[config.mk]
export PLATFORM = ihp-sg13g2
export DESIGN_NAME = decimal_entry_encoder_flat
export DESIGN_NICKNAME = d
export VERILOG_FILES = /design/src/rtl/decimal_entry_encoder_if.sv /design/src/rtl/decimal_entry_encoder.sv /design/src/flat_wrapper.sv
export SDC_FILE = /design/constraint.sdc
export NUM_CORES = 1
export LEC_CHECK = 0
export ABC_AREA = 1
export BUFFER_PORTS_ARGS = -buffer_cell sg13g2_buf_2
export CORE_MARGIN = 30
export CORE_UTILIZATION = 45
export DETAILED_ROUTE_END_ITERATION = 16
export PLACE_DENSITY_LB_ADDON = 0.1
export SYNTH_ARGS = -nofsm -noshare
export SYNTH_HDL_FRONTEND = slang
export SYNTH_SLANG_ARGS = --single-unit
[constraint.sdc]
create_clock -name clock_50Mhz -period 2.5 [get_ports clock_50Mhz]
set_input_delay 0.375 -clock clock_50Mhz [delete_from_list [all_inputs] [get_ports clock_50Mhz]]
set_output_delay 0.375 -clock clock_50Mhz [all_outputs]
set_load 0.01 [all_outputs]
[src/rtl/decimal_entry_encoder_if.sv]
// Key inputs and entry/result outputs of the decimal entry encoder.
// master drives the keys, slave is the encoder.
interface decimal_entry_encoder_if;
    localparam int unsigned NUM_DIGITS = 6;
    localparam int unsigned DIGIT_W    = 4;
    localparam int unsigned CURSOR_W   = 3;
    localparam int unsigned VALUE_W    = 41;

    logic                                key_next_n;
    logic                                key_inc_n;
    logic                                key_commit_n;
    logic [NUM_DIGITS-1:0][DIGIT_W-1:0]  digits_bcd;
    logic [CURSOR_W-1:0]                 cursor;
    logic [VALUE_W-1:0]                  value_out;
    logic                                value_valid;
    logic                                busy;

    modport master (
        output key_next_n, key_inc_n, key_commit_n,
        input  digits_bcd, cursor, value_out, value_valid, busy
    );

    modport slave (
        input  key_next_n, key_inc_n, key_commit_n,
        output digits_bcd, cursor, value_out, value_valid, busy
    );
endinterface

[src/rtl/decimal_entry_encoder.sv]
// Six-digit BCD entry from three debounced push-buttons, with a sequential
// BCD-to-binary conversion (one digit per cycle, most significant first).
module decimal_entry_encoder #(
    parameter int unsigned DEBOUNCE_CYCLES = 1000000
) (
    input  logic                    clock_50Mhz,
    input  logic                    reset_n,
    decimal_entry_encoder_if.slave  bus
);
    localparam int unsigned NUM_KEYS   = 3;
    localparam int unsigned KEY_NEXT   = 0;
    localparam int unsigned KEY_INC    = 1;
    localparam int unsigned KEY_COMMIT = 2;
    localparam int unsigned NUM_DIGITS = 6;
    localparam int unsigned DIGIT_W    = 4;
    localparam int unsigned CURSOR_W   = 3;
    localparam int unsigned VALUE_W    = 41;
    localparam int unsigned CNT_W      = $clog2(DEBOUNCE_CYCLES + 1);
    localparam logic [CNT_W-1:0]    CNT_LAST   = CNT_W'(DEBOUNCE_CYCLES - 1);
    localparam logic [CURSOR_W-1:0] LAST_INDEX = CURSOR_W'(NUM_DIGITS - 1);

    typedef enum logic [1:0] {IDLE, CONVERT, DONE} state_t;

    logic [NUM_KEYS-1:0] key_raw;
    logic [NUM_KEYS-1:0] sync_meta;
    logic [NUM_KEYS-1:0] sync_key;
    logic [NUM_KEYS-1:0] level;
    logic [NUM_KEYS-1:0] press;
    logic [CNT_W-1:0]    deb_cnt [NUM_KEYS];

    assign key_raw = {bus.key_commit_n, bus.key_inc_n, bus.key_next_n};

    // Two-flop synchronizer, debounce and falling-edge press detect per key
    always_ff @(posedge clock_50Mhz) begin
        if (!reset_n) begin
            sync_meta <= '1;
            sync_key  <= '1;
            level     <= '1;
            press     <= '0;
            for (int k = 0; k < NUM_KEYS; k++) deb_cnt[k] <= '0;
        end else begin
            sync_meta <= key_raw;
            sync_key  <= sync_meta;
            press     <= '0;
            for (int k = 0; k < NUM_KEYS; k++) begin
                if (sync_key[k] == level[k]) begin
                    deb_cnt[k] <= '0;
                end else if (deb_cnt[k] == CNT_LAST) begin
                    deb_cnt[k] <= '0;
                    level[k]   <= sync_key[k];
                    press[k]   <= level[k];
                end else begin
                    deb_cnt[k] <= deb_cnt[k] + CNT_W'(1);
                end
            end
        end
    end

    state_t                              state, state_next;
    logic [VALUE_W-1:0]                  acc, acc_next, acc_step_c;
    logic [CURSOR_W-1:0]                 idx, idx_next;
    logic [NUM_DIGITS-1:0][DIGIT_W-1:0]  snap, snap_next;
    logic [NUM_DIGITS-1:0][DIGIT_W-1:0]  digits, digits_next;
    logic [CURSOR_W-1:0]                 cursor, cursor_next;
    logic [VALUE_W-1:0]                  value, value_next;
    logic                                valid, valid_next;
    logic                                busy, busy_next;

    // acc*10 as shift-and-add, plus the current snapshot digit
    assign acc_step_c = VALUE_W'(acc << 3) + VALUE_W'(acc << 1) + VALUE_W'(snap[idx]);

    always_ff @(posedge clock_50Mhz) begin
        if (!reset_n) begin
            state  <= IDLE;
            acc    <= '0;
            idx    <= '0;
            snap   <= '0;
            digits <= '0;
            cursor <= '0;
            value  <= '0;
            valid  <= 1'b0;
            busy   <= 1'b0;
        end else begin
            state  <= state_next;
            acc    <= acc_next;
            idx    <= idx_next;
            snap   <= snap_next;
            digits <= digits_next;
            cursor <= cursor_next;
            value  <= value_next;
            valid  <= valid_next;
            busy   <= busy_next;
        end
    end

    // Commit beats inc/next in IDLE; all key events are ignored outside IDLE
    always_comb begin
        state_next  = state;
        acc_next    = acc;
        idx_next    = idx;
        snap_next   = snap;
        digits_next = digits;
        cursor_next = cursor;
        value_next  = value;
        valid_next  = 1'b0;
        busy_next   = busy;
        case (state)
            IDLE: begin
                if (press[KEY_COMMIT]) begin
                    state_next = CONVERT;
                    acc_next   = '0;
                    idx_next   = LAST_INDEX;
                    snap_next  = digits;
                    busy_next  = 1'b1;
                end else begin
                    if (press[KEY_INC]) begin
                        digits_next[cursor] = (digits[cursor] == DIGIT_W'(9)) ?
                                              '0 : digits[cursor] + DIGIT_W'(1);
                    end
                    if (press[KEY_NEXT]) begin
                        cursor_next = (cursor == LAST_INDEX) ? '0 : cursor + CURSOR_W'(1);
                    end
                end
            end
            CONVERT: begin
                acc_next = acc_step_c;
                if (idx == '0) begin
                    state_next = DONE;
                    value_next = acc_step_c;
                    valid_next = 1'b1;
                    busy_next  = 1'b0;
                end else begin
                    idx_next = idx - CURSOR_W'(1);
                end
            end
            DONE: begin
                state_next = IDLE;
            end
            default: begin
                state_next = IDLE;
            end
        endcase
    end

    assign bus.digits_bcd  = digits;
    assign bus.cursor      = cursor;
    assign bus.value_out   = value;
    assign bus.value_valid = valid;
    assign bus.busy        = busy;
endmodule

[src/flat_wrapper.sv]
// flat-port wrapper written by rule: the top's interface ports become plain ports
module decimal_entry_encoder_flat 
#(
    parameter int unsigned DEBOUNCE_CYCLES = 1000000
)
  (clock_50Mhz, reset_n, bus_key_next_n, bus_key_inc_n, bus_key_commit_n, bus_digits_bcd, bus_cursor, bus_value_out, bus_value_valid, bus_busy);
  decimal_entry_encoder_if bus_i ();
  input  logic clock_50Mhz;
  input  logic reset_n;
  input wire logic [$bits(bus_i.key_next_n)-1:0] bus_key_next_n;
  input wire logic [$bits(bus_i.key_inc_n)-1:0] bus_key_inc_n;
  input wire logic [$bits(bus_i.key_commit_n)-1:0] bus_key_commit_n;
  output wire logic [$bits(bus_i.digits_bcd)-1:0] bus_digits_bcd;
  output wire logic [$bits(bus_i.cursor)-1:0] bus_cursor;
  output wire logic [$bits(bus_i.value_out)-1:0] bus_value_out;
  output wire logic [$bits(bus_i.value_valid)-1:0] bus_value_valid;
  output wire logic [$bits(bus_i.busy)-1:0] bus_busy;
  assign bus_i.key_next_n = bus_key_next_n;
  assign bus_i.key_inc_n = bus_key_inc_n;
  assign bus_i.key_commit_n = bus_key_commit_n;
  assign bus_digits_bcd = bus_i.digits_bcd;
  assign bus_cursor = bus_i.cursor;
  assign bus_value_out = bus_i.value_out;
  assign bus_value_valid = bus_i.value_valid;
  assign bus_busy = bus_i.busy;
  decimal_entry_encoder #(.DEBOUNCE_CYCLES(DEBOUNCE_CYCLES)) u_core (.clock_50Mhz(clock_50Mhz), .reset_n(reset_n), .bus(bus_i));
endmodule
==> results of run 1 <==
-- per-layer routing --
layer,track usage,wire length (µm),vias up
Metal3,0.111,17900,107
Metal1,-,-,5609
Metal5,0,3,-
Metal4,0.00127,412,2
Metal2,0.159,21200,4379
-- logic make-up (layout without fill, tap and decap cells) --
family                    after synthesis  in the layout  share of synthesized area
xor gates and xnor gates              100            100                     0.0667
buffers and inverters                 295            465                     0.0854
other                                   1            211                   0.000333
AOI/OAI and AO/OA                     338            338                      0.144
and+or+nand+nor                       596            596                      0.229
DFF                                   211            211                      0.475
-- metrics by stage --
step / hold slack [ns] / area [µm²] / TNS, ns
5_1_grt: 0.192 / 26000 / -8.24
4_1_cts: 0.204 / 25900 / -0.121
3_5_place_dp: 0.259 / 24100 / -0.363
2_1_floorplan: 0.246 / 23300 / 0
6_report: 0.230 / 26000 / -0.598
3_3_place_gp: 0.255 / 24100 / -0.0223
-- cell type report --
class,instances,share of cell area
Multi-Input combinational cell,1034,0.373
Sequential cell,211,0.397
Clock buffer,34,0.0551
Inverter,207,0.0453
Timing Repair Buffer,224,0.0703
Tie cell,211,0.0588
-- sequential cells by signal, indices dropped and copies added, names as in the netlist --
name,flops
u_core.press,3
u_core.bus.busy,1
u_core.idx,3
u_core.state,2
u_core.bus.cursor,3
u_core.bus.value_valid,1
u_core.bus.digits_bcd,24
u_core.sync_key,3
u_core.deb_cnt,60
u_core.sync_meta,3
u_core.bus.value_out,41
u_core.snap,24
u_core.level,3
u_core.acc,40
-- worst max-delay path by stage --
stage                  startpoint                        to  slack, ns  cells past startpoint
floorplan           u_core.idx[1]  u_core.bus.value_out[40]       0.09                     31
global placement    u_core.idx[1]  u_core.bus.value_out[40]      -0.02                     32
detailed placement  u_core.idx[1]  u_core.bus.value_out[40]      -0.07                     32
CTS                 u_core.idx[1]  u_core.bus.value_out[40]      -0.04                     33
global route        u_core.idx[1]            u_core.acc[39]      -0.33                     35
finish              u_core.idx[1]  u_core.bus.value_out[39]      -0.08                     36
-- repair_timing --
action / 4_1_cts / 5_1_grt
resized for setup: 5 / 45
pin swaps: 10 / 25
setup buffers: 52 / 19
hold buffers: 0 / 0
endpoints found under the setup margin: 18 / 54
-- power groups by stage --
| stage | Sequential [W] | Combinational, W | Clock [W] |
|---|---|---|---|
| 6_report | 0.00456 | 0.0000855 | 0.00282 |
| 5_1_grt | 0.00456 | 0.000101 | 0.00299 |
| 4_1_cts | 0.00456 | 0.0000816 | 0.00287 |
| 3_5_place_dp | 0.00460 | 0.0000815 | 0 |
| 3_3_place_gp | 0.00460 | 0.0000810 | 0 |
| 2_1_floorplan | 0.00460 | 0.0000614 | 0 |
-- cell usage in the layout, fill, tap and decap left out --
master    netlist  routed
inv_1         190     187
tiehi           1     211
nand3b_1        2       2
buf_8           0       7
nor4_1          8       8
o21ai_1       134     134
a21oi_1       190     176
nor2b_1        35      29
a21oi_2         5      19
nand3_1        30      30
nand2_1       181     169
xnor2_1        50      50
nor3_1         69      69
nand4_1         3       3
a221oi_1        4       4
buf_1          84     131
and4_1          1       1
nand2b_2        2       2
a21o_2          1       1
inv_2          15      18
nor2_2          5       7
dfrbpq_2        0       2
nor2b_2         1       7
dfrbpq_1      211     209
and2_1         13      13
nand2_2        62      74
and3_1          2       2
a21o_1          2       2
nand2b_1       30      30
buf_2           2      90
nor2_1        152     150
a22oi_1         2       2
inv_4           1       1
xor2_1         50      50
buf_16          1      29
buf_4           1       1
inv_8           1       1
==> results.ini, run 1 <==
[min_path]
worstHoldPathType=in2reg
hold_start=bus_key_commit_n
min_to=u_core.sync_meta[2]
hold_path_depth=2

[synth]
synth_cell_types=35
synth_ff_type=dfrbpq_1
yosysSeqAreaShare=0.475
ys_ff_latch=211
synthTopCellsByCount=211 x dfrbpq_1, 190 x a21oi_1, 190 x inv_1, 181 x nand2_1, 152 x nor2_1
synthTopCellsByArea=dfrbpq_1 47%, a21oi_1 7.9%, nand2_1 6.0%
yosys_warnings=1
syn_area_mm2=0.0218
syn_avg_cell_area_um2=14.1
synthCells=1541
synth_top_area_cell=dfrbpq_1
synth_top_area_frac=0.475
yosysMostFrequentCell=dfrbpq_1

[setup_path]
cp.arrival_ns=2.74
cp-end-kind=register
worstSetupStartpointType=register
crit_required_ns=2.66
r2r-start=u_core.idx[1]
path_buf_inv=3
path_common_cell=nand2_2
crit_slowest_cell=dfrbpq_2
ff2ff_setup_slack_ns=-0.08
cp_max_fo=8
crit_family=simple AND/OR/NAND/NOR gates
r2r_cells=36
path_class=reg2reg
max_stage_delay_ns=0.19
r2r_end=u_core.bus.value_out[39]

[cts]
cts-buffers-inserted=32
clk_root_buffer_cell=buf_8
path_clk_slew_ns=0.03
clk_path_buf_depth=3
insertion_delay_ns=0.31
cts_tree=done
clock-sinks=211
htreeDepth=2

[power_and_ir_drop]
power_frac_clock=0.378
combPwrFrac=0.011
p_leak_nw=1490
swShare=0.143
intPower_w=0.00640
finalPower_w=0.00747
vdd_drop_max_uv=5940
power_frac_seq=0.611
p_per_area_mw_per_mm2=287
p_sw_w=0.00107

[drt]
antenna_left=0
vias_per_cell=5.26
dr.pass1.iters=4
drcViolationCount=0
vias=10100
drt_wl_total_um=39500
drt_iter0_markers=314
avgRoutedWirePerCell_um=20.6

[placement]
dp_hpwl_um=30600
portBuffers=74
dp_cells=1840
pre_cts_slack_ns=-0.0736
gp_congestion=0.499

[timing]
skew_ns=0.0146
clock.fmax_mhz=388
finalHoldViolations=0
max_slew.worst_pin.slew_ns=0.469
drv_fanout=0
setup_viol=14
slew_viol_final=0
layout_min_cycle_time_ns=2.58
rsz0062_at_grt=true
finalWorstSetupSlack_ns=-0.0800
slew_headroom=0.813
fin_crit_sh=1.03

[run_status]
outcome=complete, but fails checks
violations=setup timing

[die]
rows=58
pin_count=75
dieHeight_um=280
core-area_mm2=0.0481
dieArea_mm2=0.0784
nWellTaps=0
dieWidth_um=280
initial_core_util=0.453

[grt]
antenna_found_initial=0
grt_max_degree=9
grt_use_total=0.0666
grt_pass1_vias=10400
grt_pass1_wl_um=63500
overflow=0

[cells_and_area]
stdcell_count=1921
ff_latch_area_mm2=0.0103
drive_gt1_frac=0.135
nets=1926
antenna_cells=0
fillers=2774
area_growth_pct=19.6
multi_input_area_mm2=0.00971
final_core_util=0.541

[run]
drv_cap=0

Note: power is estimated with default switching activity, not from simulation.
==> inputs of run 2 (changes only) <==
==> constraint.sdc (replaced) <==
create_clock -name clock_50Mhz -period 2.5 [get_ports clock_50Mhz]
set_input_delay 0.125 -clock clock_50Mhz [delete_from_list [all_inputs] [get_ports clock_50Mhz]]
set_output_delay 0.125 -clock clock_50Mhz [all_outputs]
set_load 0.01 [all_outputs]
==> results.ini, run 2 (synthesis results as in run 1) <==
[cells_and_area]
regMostFlops=u_core.deb_cnt
drive_gt1_frac=0.130  ; -0.00441
area_growth_pct=19.4
multi_input_area_mm2=0.00969  ; -0.17%
largest_reg_flops=60  ; unchanged
ff_latch_area_mm2=0.0103  ; unchanged
antenna_cells=0  ; unchanged
nets=1922  ; -0.21%
final_core_util=0.540  ; -0.000641
fillers=2813  ; +1.4%
final_cell_mix=211 x tiehi, 209 x dfrbpq_1, 188 x inv_1
final_common_cell=tiehi

[run_status]
outcome=complete, but fails checks
violations=setup timing

[die]
initial_core_util=0.453  ; unchanged
dieWidth_um=280  ; unchanged
dieArea_mm2=0.0784  ; unchanged
core-area_mm2=0.0481  ; unchanged
nWellTaps=0  ; unchanged
rows=58  ; unchanged
dieHeight_um=280  ; unchanged
pin_count=75  ; unchanged

[cts]
clk_root_buffer_cell=buf_8
htreeDepth=2  ; unchanged
clk_path_buf_depth=3  ; unchanged
cts_tree=done
cts-buffers-inserted=32  ; unchanged
insertion_delay_ns=0.31  ; about the same
clock-sinks=211  ; unchanged
path_clk_slew_ns=0.03  ; about the same

[setup_path]
crit_required_ns=2.66  ; about the same
worstSetupStartpointType=register
cp.arrival_ns=2.69  ; -0.05 ns
path_common_cell=nand2_2
crit_slowest_cell=dfrbpq_2
cp_max_fo=6  ; -2
ff2ff_setup_slack_ns=-0.03  ; +0.05 ns
max_stage_delay_ns=0.24  ; +0.05 ns
cp-end-kind=register
path_class=reg2reg

[timing]
fin_crit_sh=1.01  ; -0.0206
clock.fmax_mhz=395  ; +2.0%
slew_viol_final=0  ; unchanged
slew_headroom=0.805  ; -0.00751
finalWorstSetupSlack_ns=-0.0285  ; +0.0515 ns
drv_fanout=0  ; unchanged
layout_min_cycle_time_ns=2.53  ; -0.0515 ns
finalHoldViolations=0  ; unchanged
setup_tns_ns=-0.106  ; +0.492 ns
setup_viol=7  ; -7
max_slew.worst_pin.slew_ns=0.488  ; +0.0188 ns
skew_ns=0.0160  ; +0.00132 ns
rsz0062_at_grt=true

[grt]
grt_pass1_wl_um=63500  ; about the same
grt_use_total=0.0664  ; -0.000184
grt_max_degree=9  ; unchanged
grt_pass1_vias=10400  ; -0.19%
antenna_found_initial=0  ; unchanged
metal3_usage=0.111  ; +0.000218
overflow=0  ; unchanged
grtUsagemetal2=0.159  ; about the same
grt.metal4_usage=0.000111  ; -0.00116
grt.busiest_layer=Metal2

[min_path]
worstHoldPathType=in2reg

[drt]
route.metal3.wl_um=18000  ; +0.95%
drcViolationCount=0  ; unchanged
drt_wl_total_um=39200  ; -0.80%
antenna_left=0  ; unchanged
metal4WireLength_um=531  ; +29%
drt_iter0_markers=383  ; +22%
wl_metal2_um=20600  ; -2.9%
dr.pass1.iters=4  ; unchanged
vias_per_cell=5.30  ; +0.82%
avgRoutedWirePerCell_um=20.5  ; -0.60%
vias=10200  ; +0.61%

[placement]
gp_congestion=0.501  ; +0.26%
portBuffers=74  ; unchanged
dp_hpwl_um=30600  ; -0.15%
pre_cts_slack_ns=-0.120  ; -0.0467 ns

[power_and_ir_drop]
p_per_area_mw_per_mm2=287  ; about the same
p_leak_nw=1490  ; -0.24%
vdd_drop_max_uv=6720  ; +13%

[run]
drv_cap=0  ; unchanged

## run 2: cell count changes in the layout (fill, tap and decap cells not counted), sizes merged
cell         before  now
buf             258  249
dlygate4sd3       0    5
## run 2: final timing paths
kind,cells after the start,to,from
hold / removal,2,u_core.sync_key[0],reset_n
hold reg to reg,1,u_core.sync_key[0],u_core.sync_meta[0]
setup reg to reg,32,u_core.acc[35],u_core.idx[1]
setup / recovery,32,u_core.acc[35],u_core.idx[1]
## run 2: metrics by stage
| stage | hold WS [ns] | power [W] | cell area (µm²) | cells |
|---|---|---|---|---|
| floorplan | 0.222 | 0.00466 | 23300 | 1751 |
| global placement | 0.256 | 0.00468 | 24100 | 1841 |
| detailed placement | 0.258 | 0.00468 | 24100 | 1841 |
| CTS | 0.000170 | 0.00751 | 25900 | 1916 |
| global route | 0.0124 | 0.00764 | 26000 | 1917 |
| finish | 0.0126 | 0.00745 | 26000 | 1917 |
## run 2: critical path, delay by kind of cell, from the launching register on
family                 cells  cell delay (ns)
buffers and inverters      2             0.21
flip-flops                 1             0.24
AO/OA/AOI/OAI              4             0.39
AND/OR/NAND/NOR           26             1.59
## run 2: report_power, final
group / switching (W) / internal [W]
combinational: 0.0000724 / 0.0000169
sequential: 0.00000188 / 0.00456
clock: 0.000978 / 0.00182
## run 2: layout make-up
cell class	instances	share of cell area
clock buffer	34	0.0551
inverter	207	0.0452
multi-input combinational	1034	0.373
sequential	211	0.398
tie	211	0.0589
timing repair buffer	220	0.0699
## run 2: timing repair
action / CTS / global route
pin swaps: 13 / 25
resized for setup: 6 / 35
cloned: 0 / 0
hold endpoints to repair: 3 / 0
setup buffers: 36 / 10
hold buffers: 5 / 0
endpoints found under the setup margin: 20 / 46
## run 2: routing by layer
| metal | part of all wire | up-vias |
|---|---|---|
| Metal4 | 0.014 | 2 |
| Metal3 | 0.46 | 110 |
| Metal1 | - | 5610 |
| Metal5 | 0.00023 | - |
| Metal2 | 0.53 | 4437 |
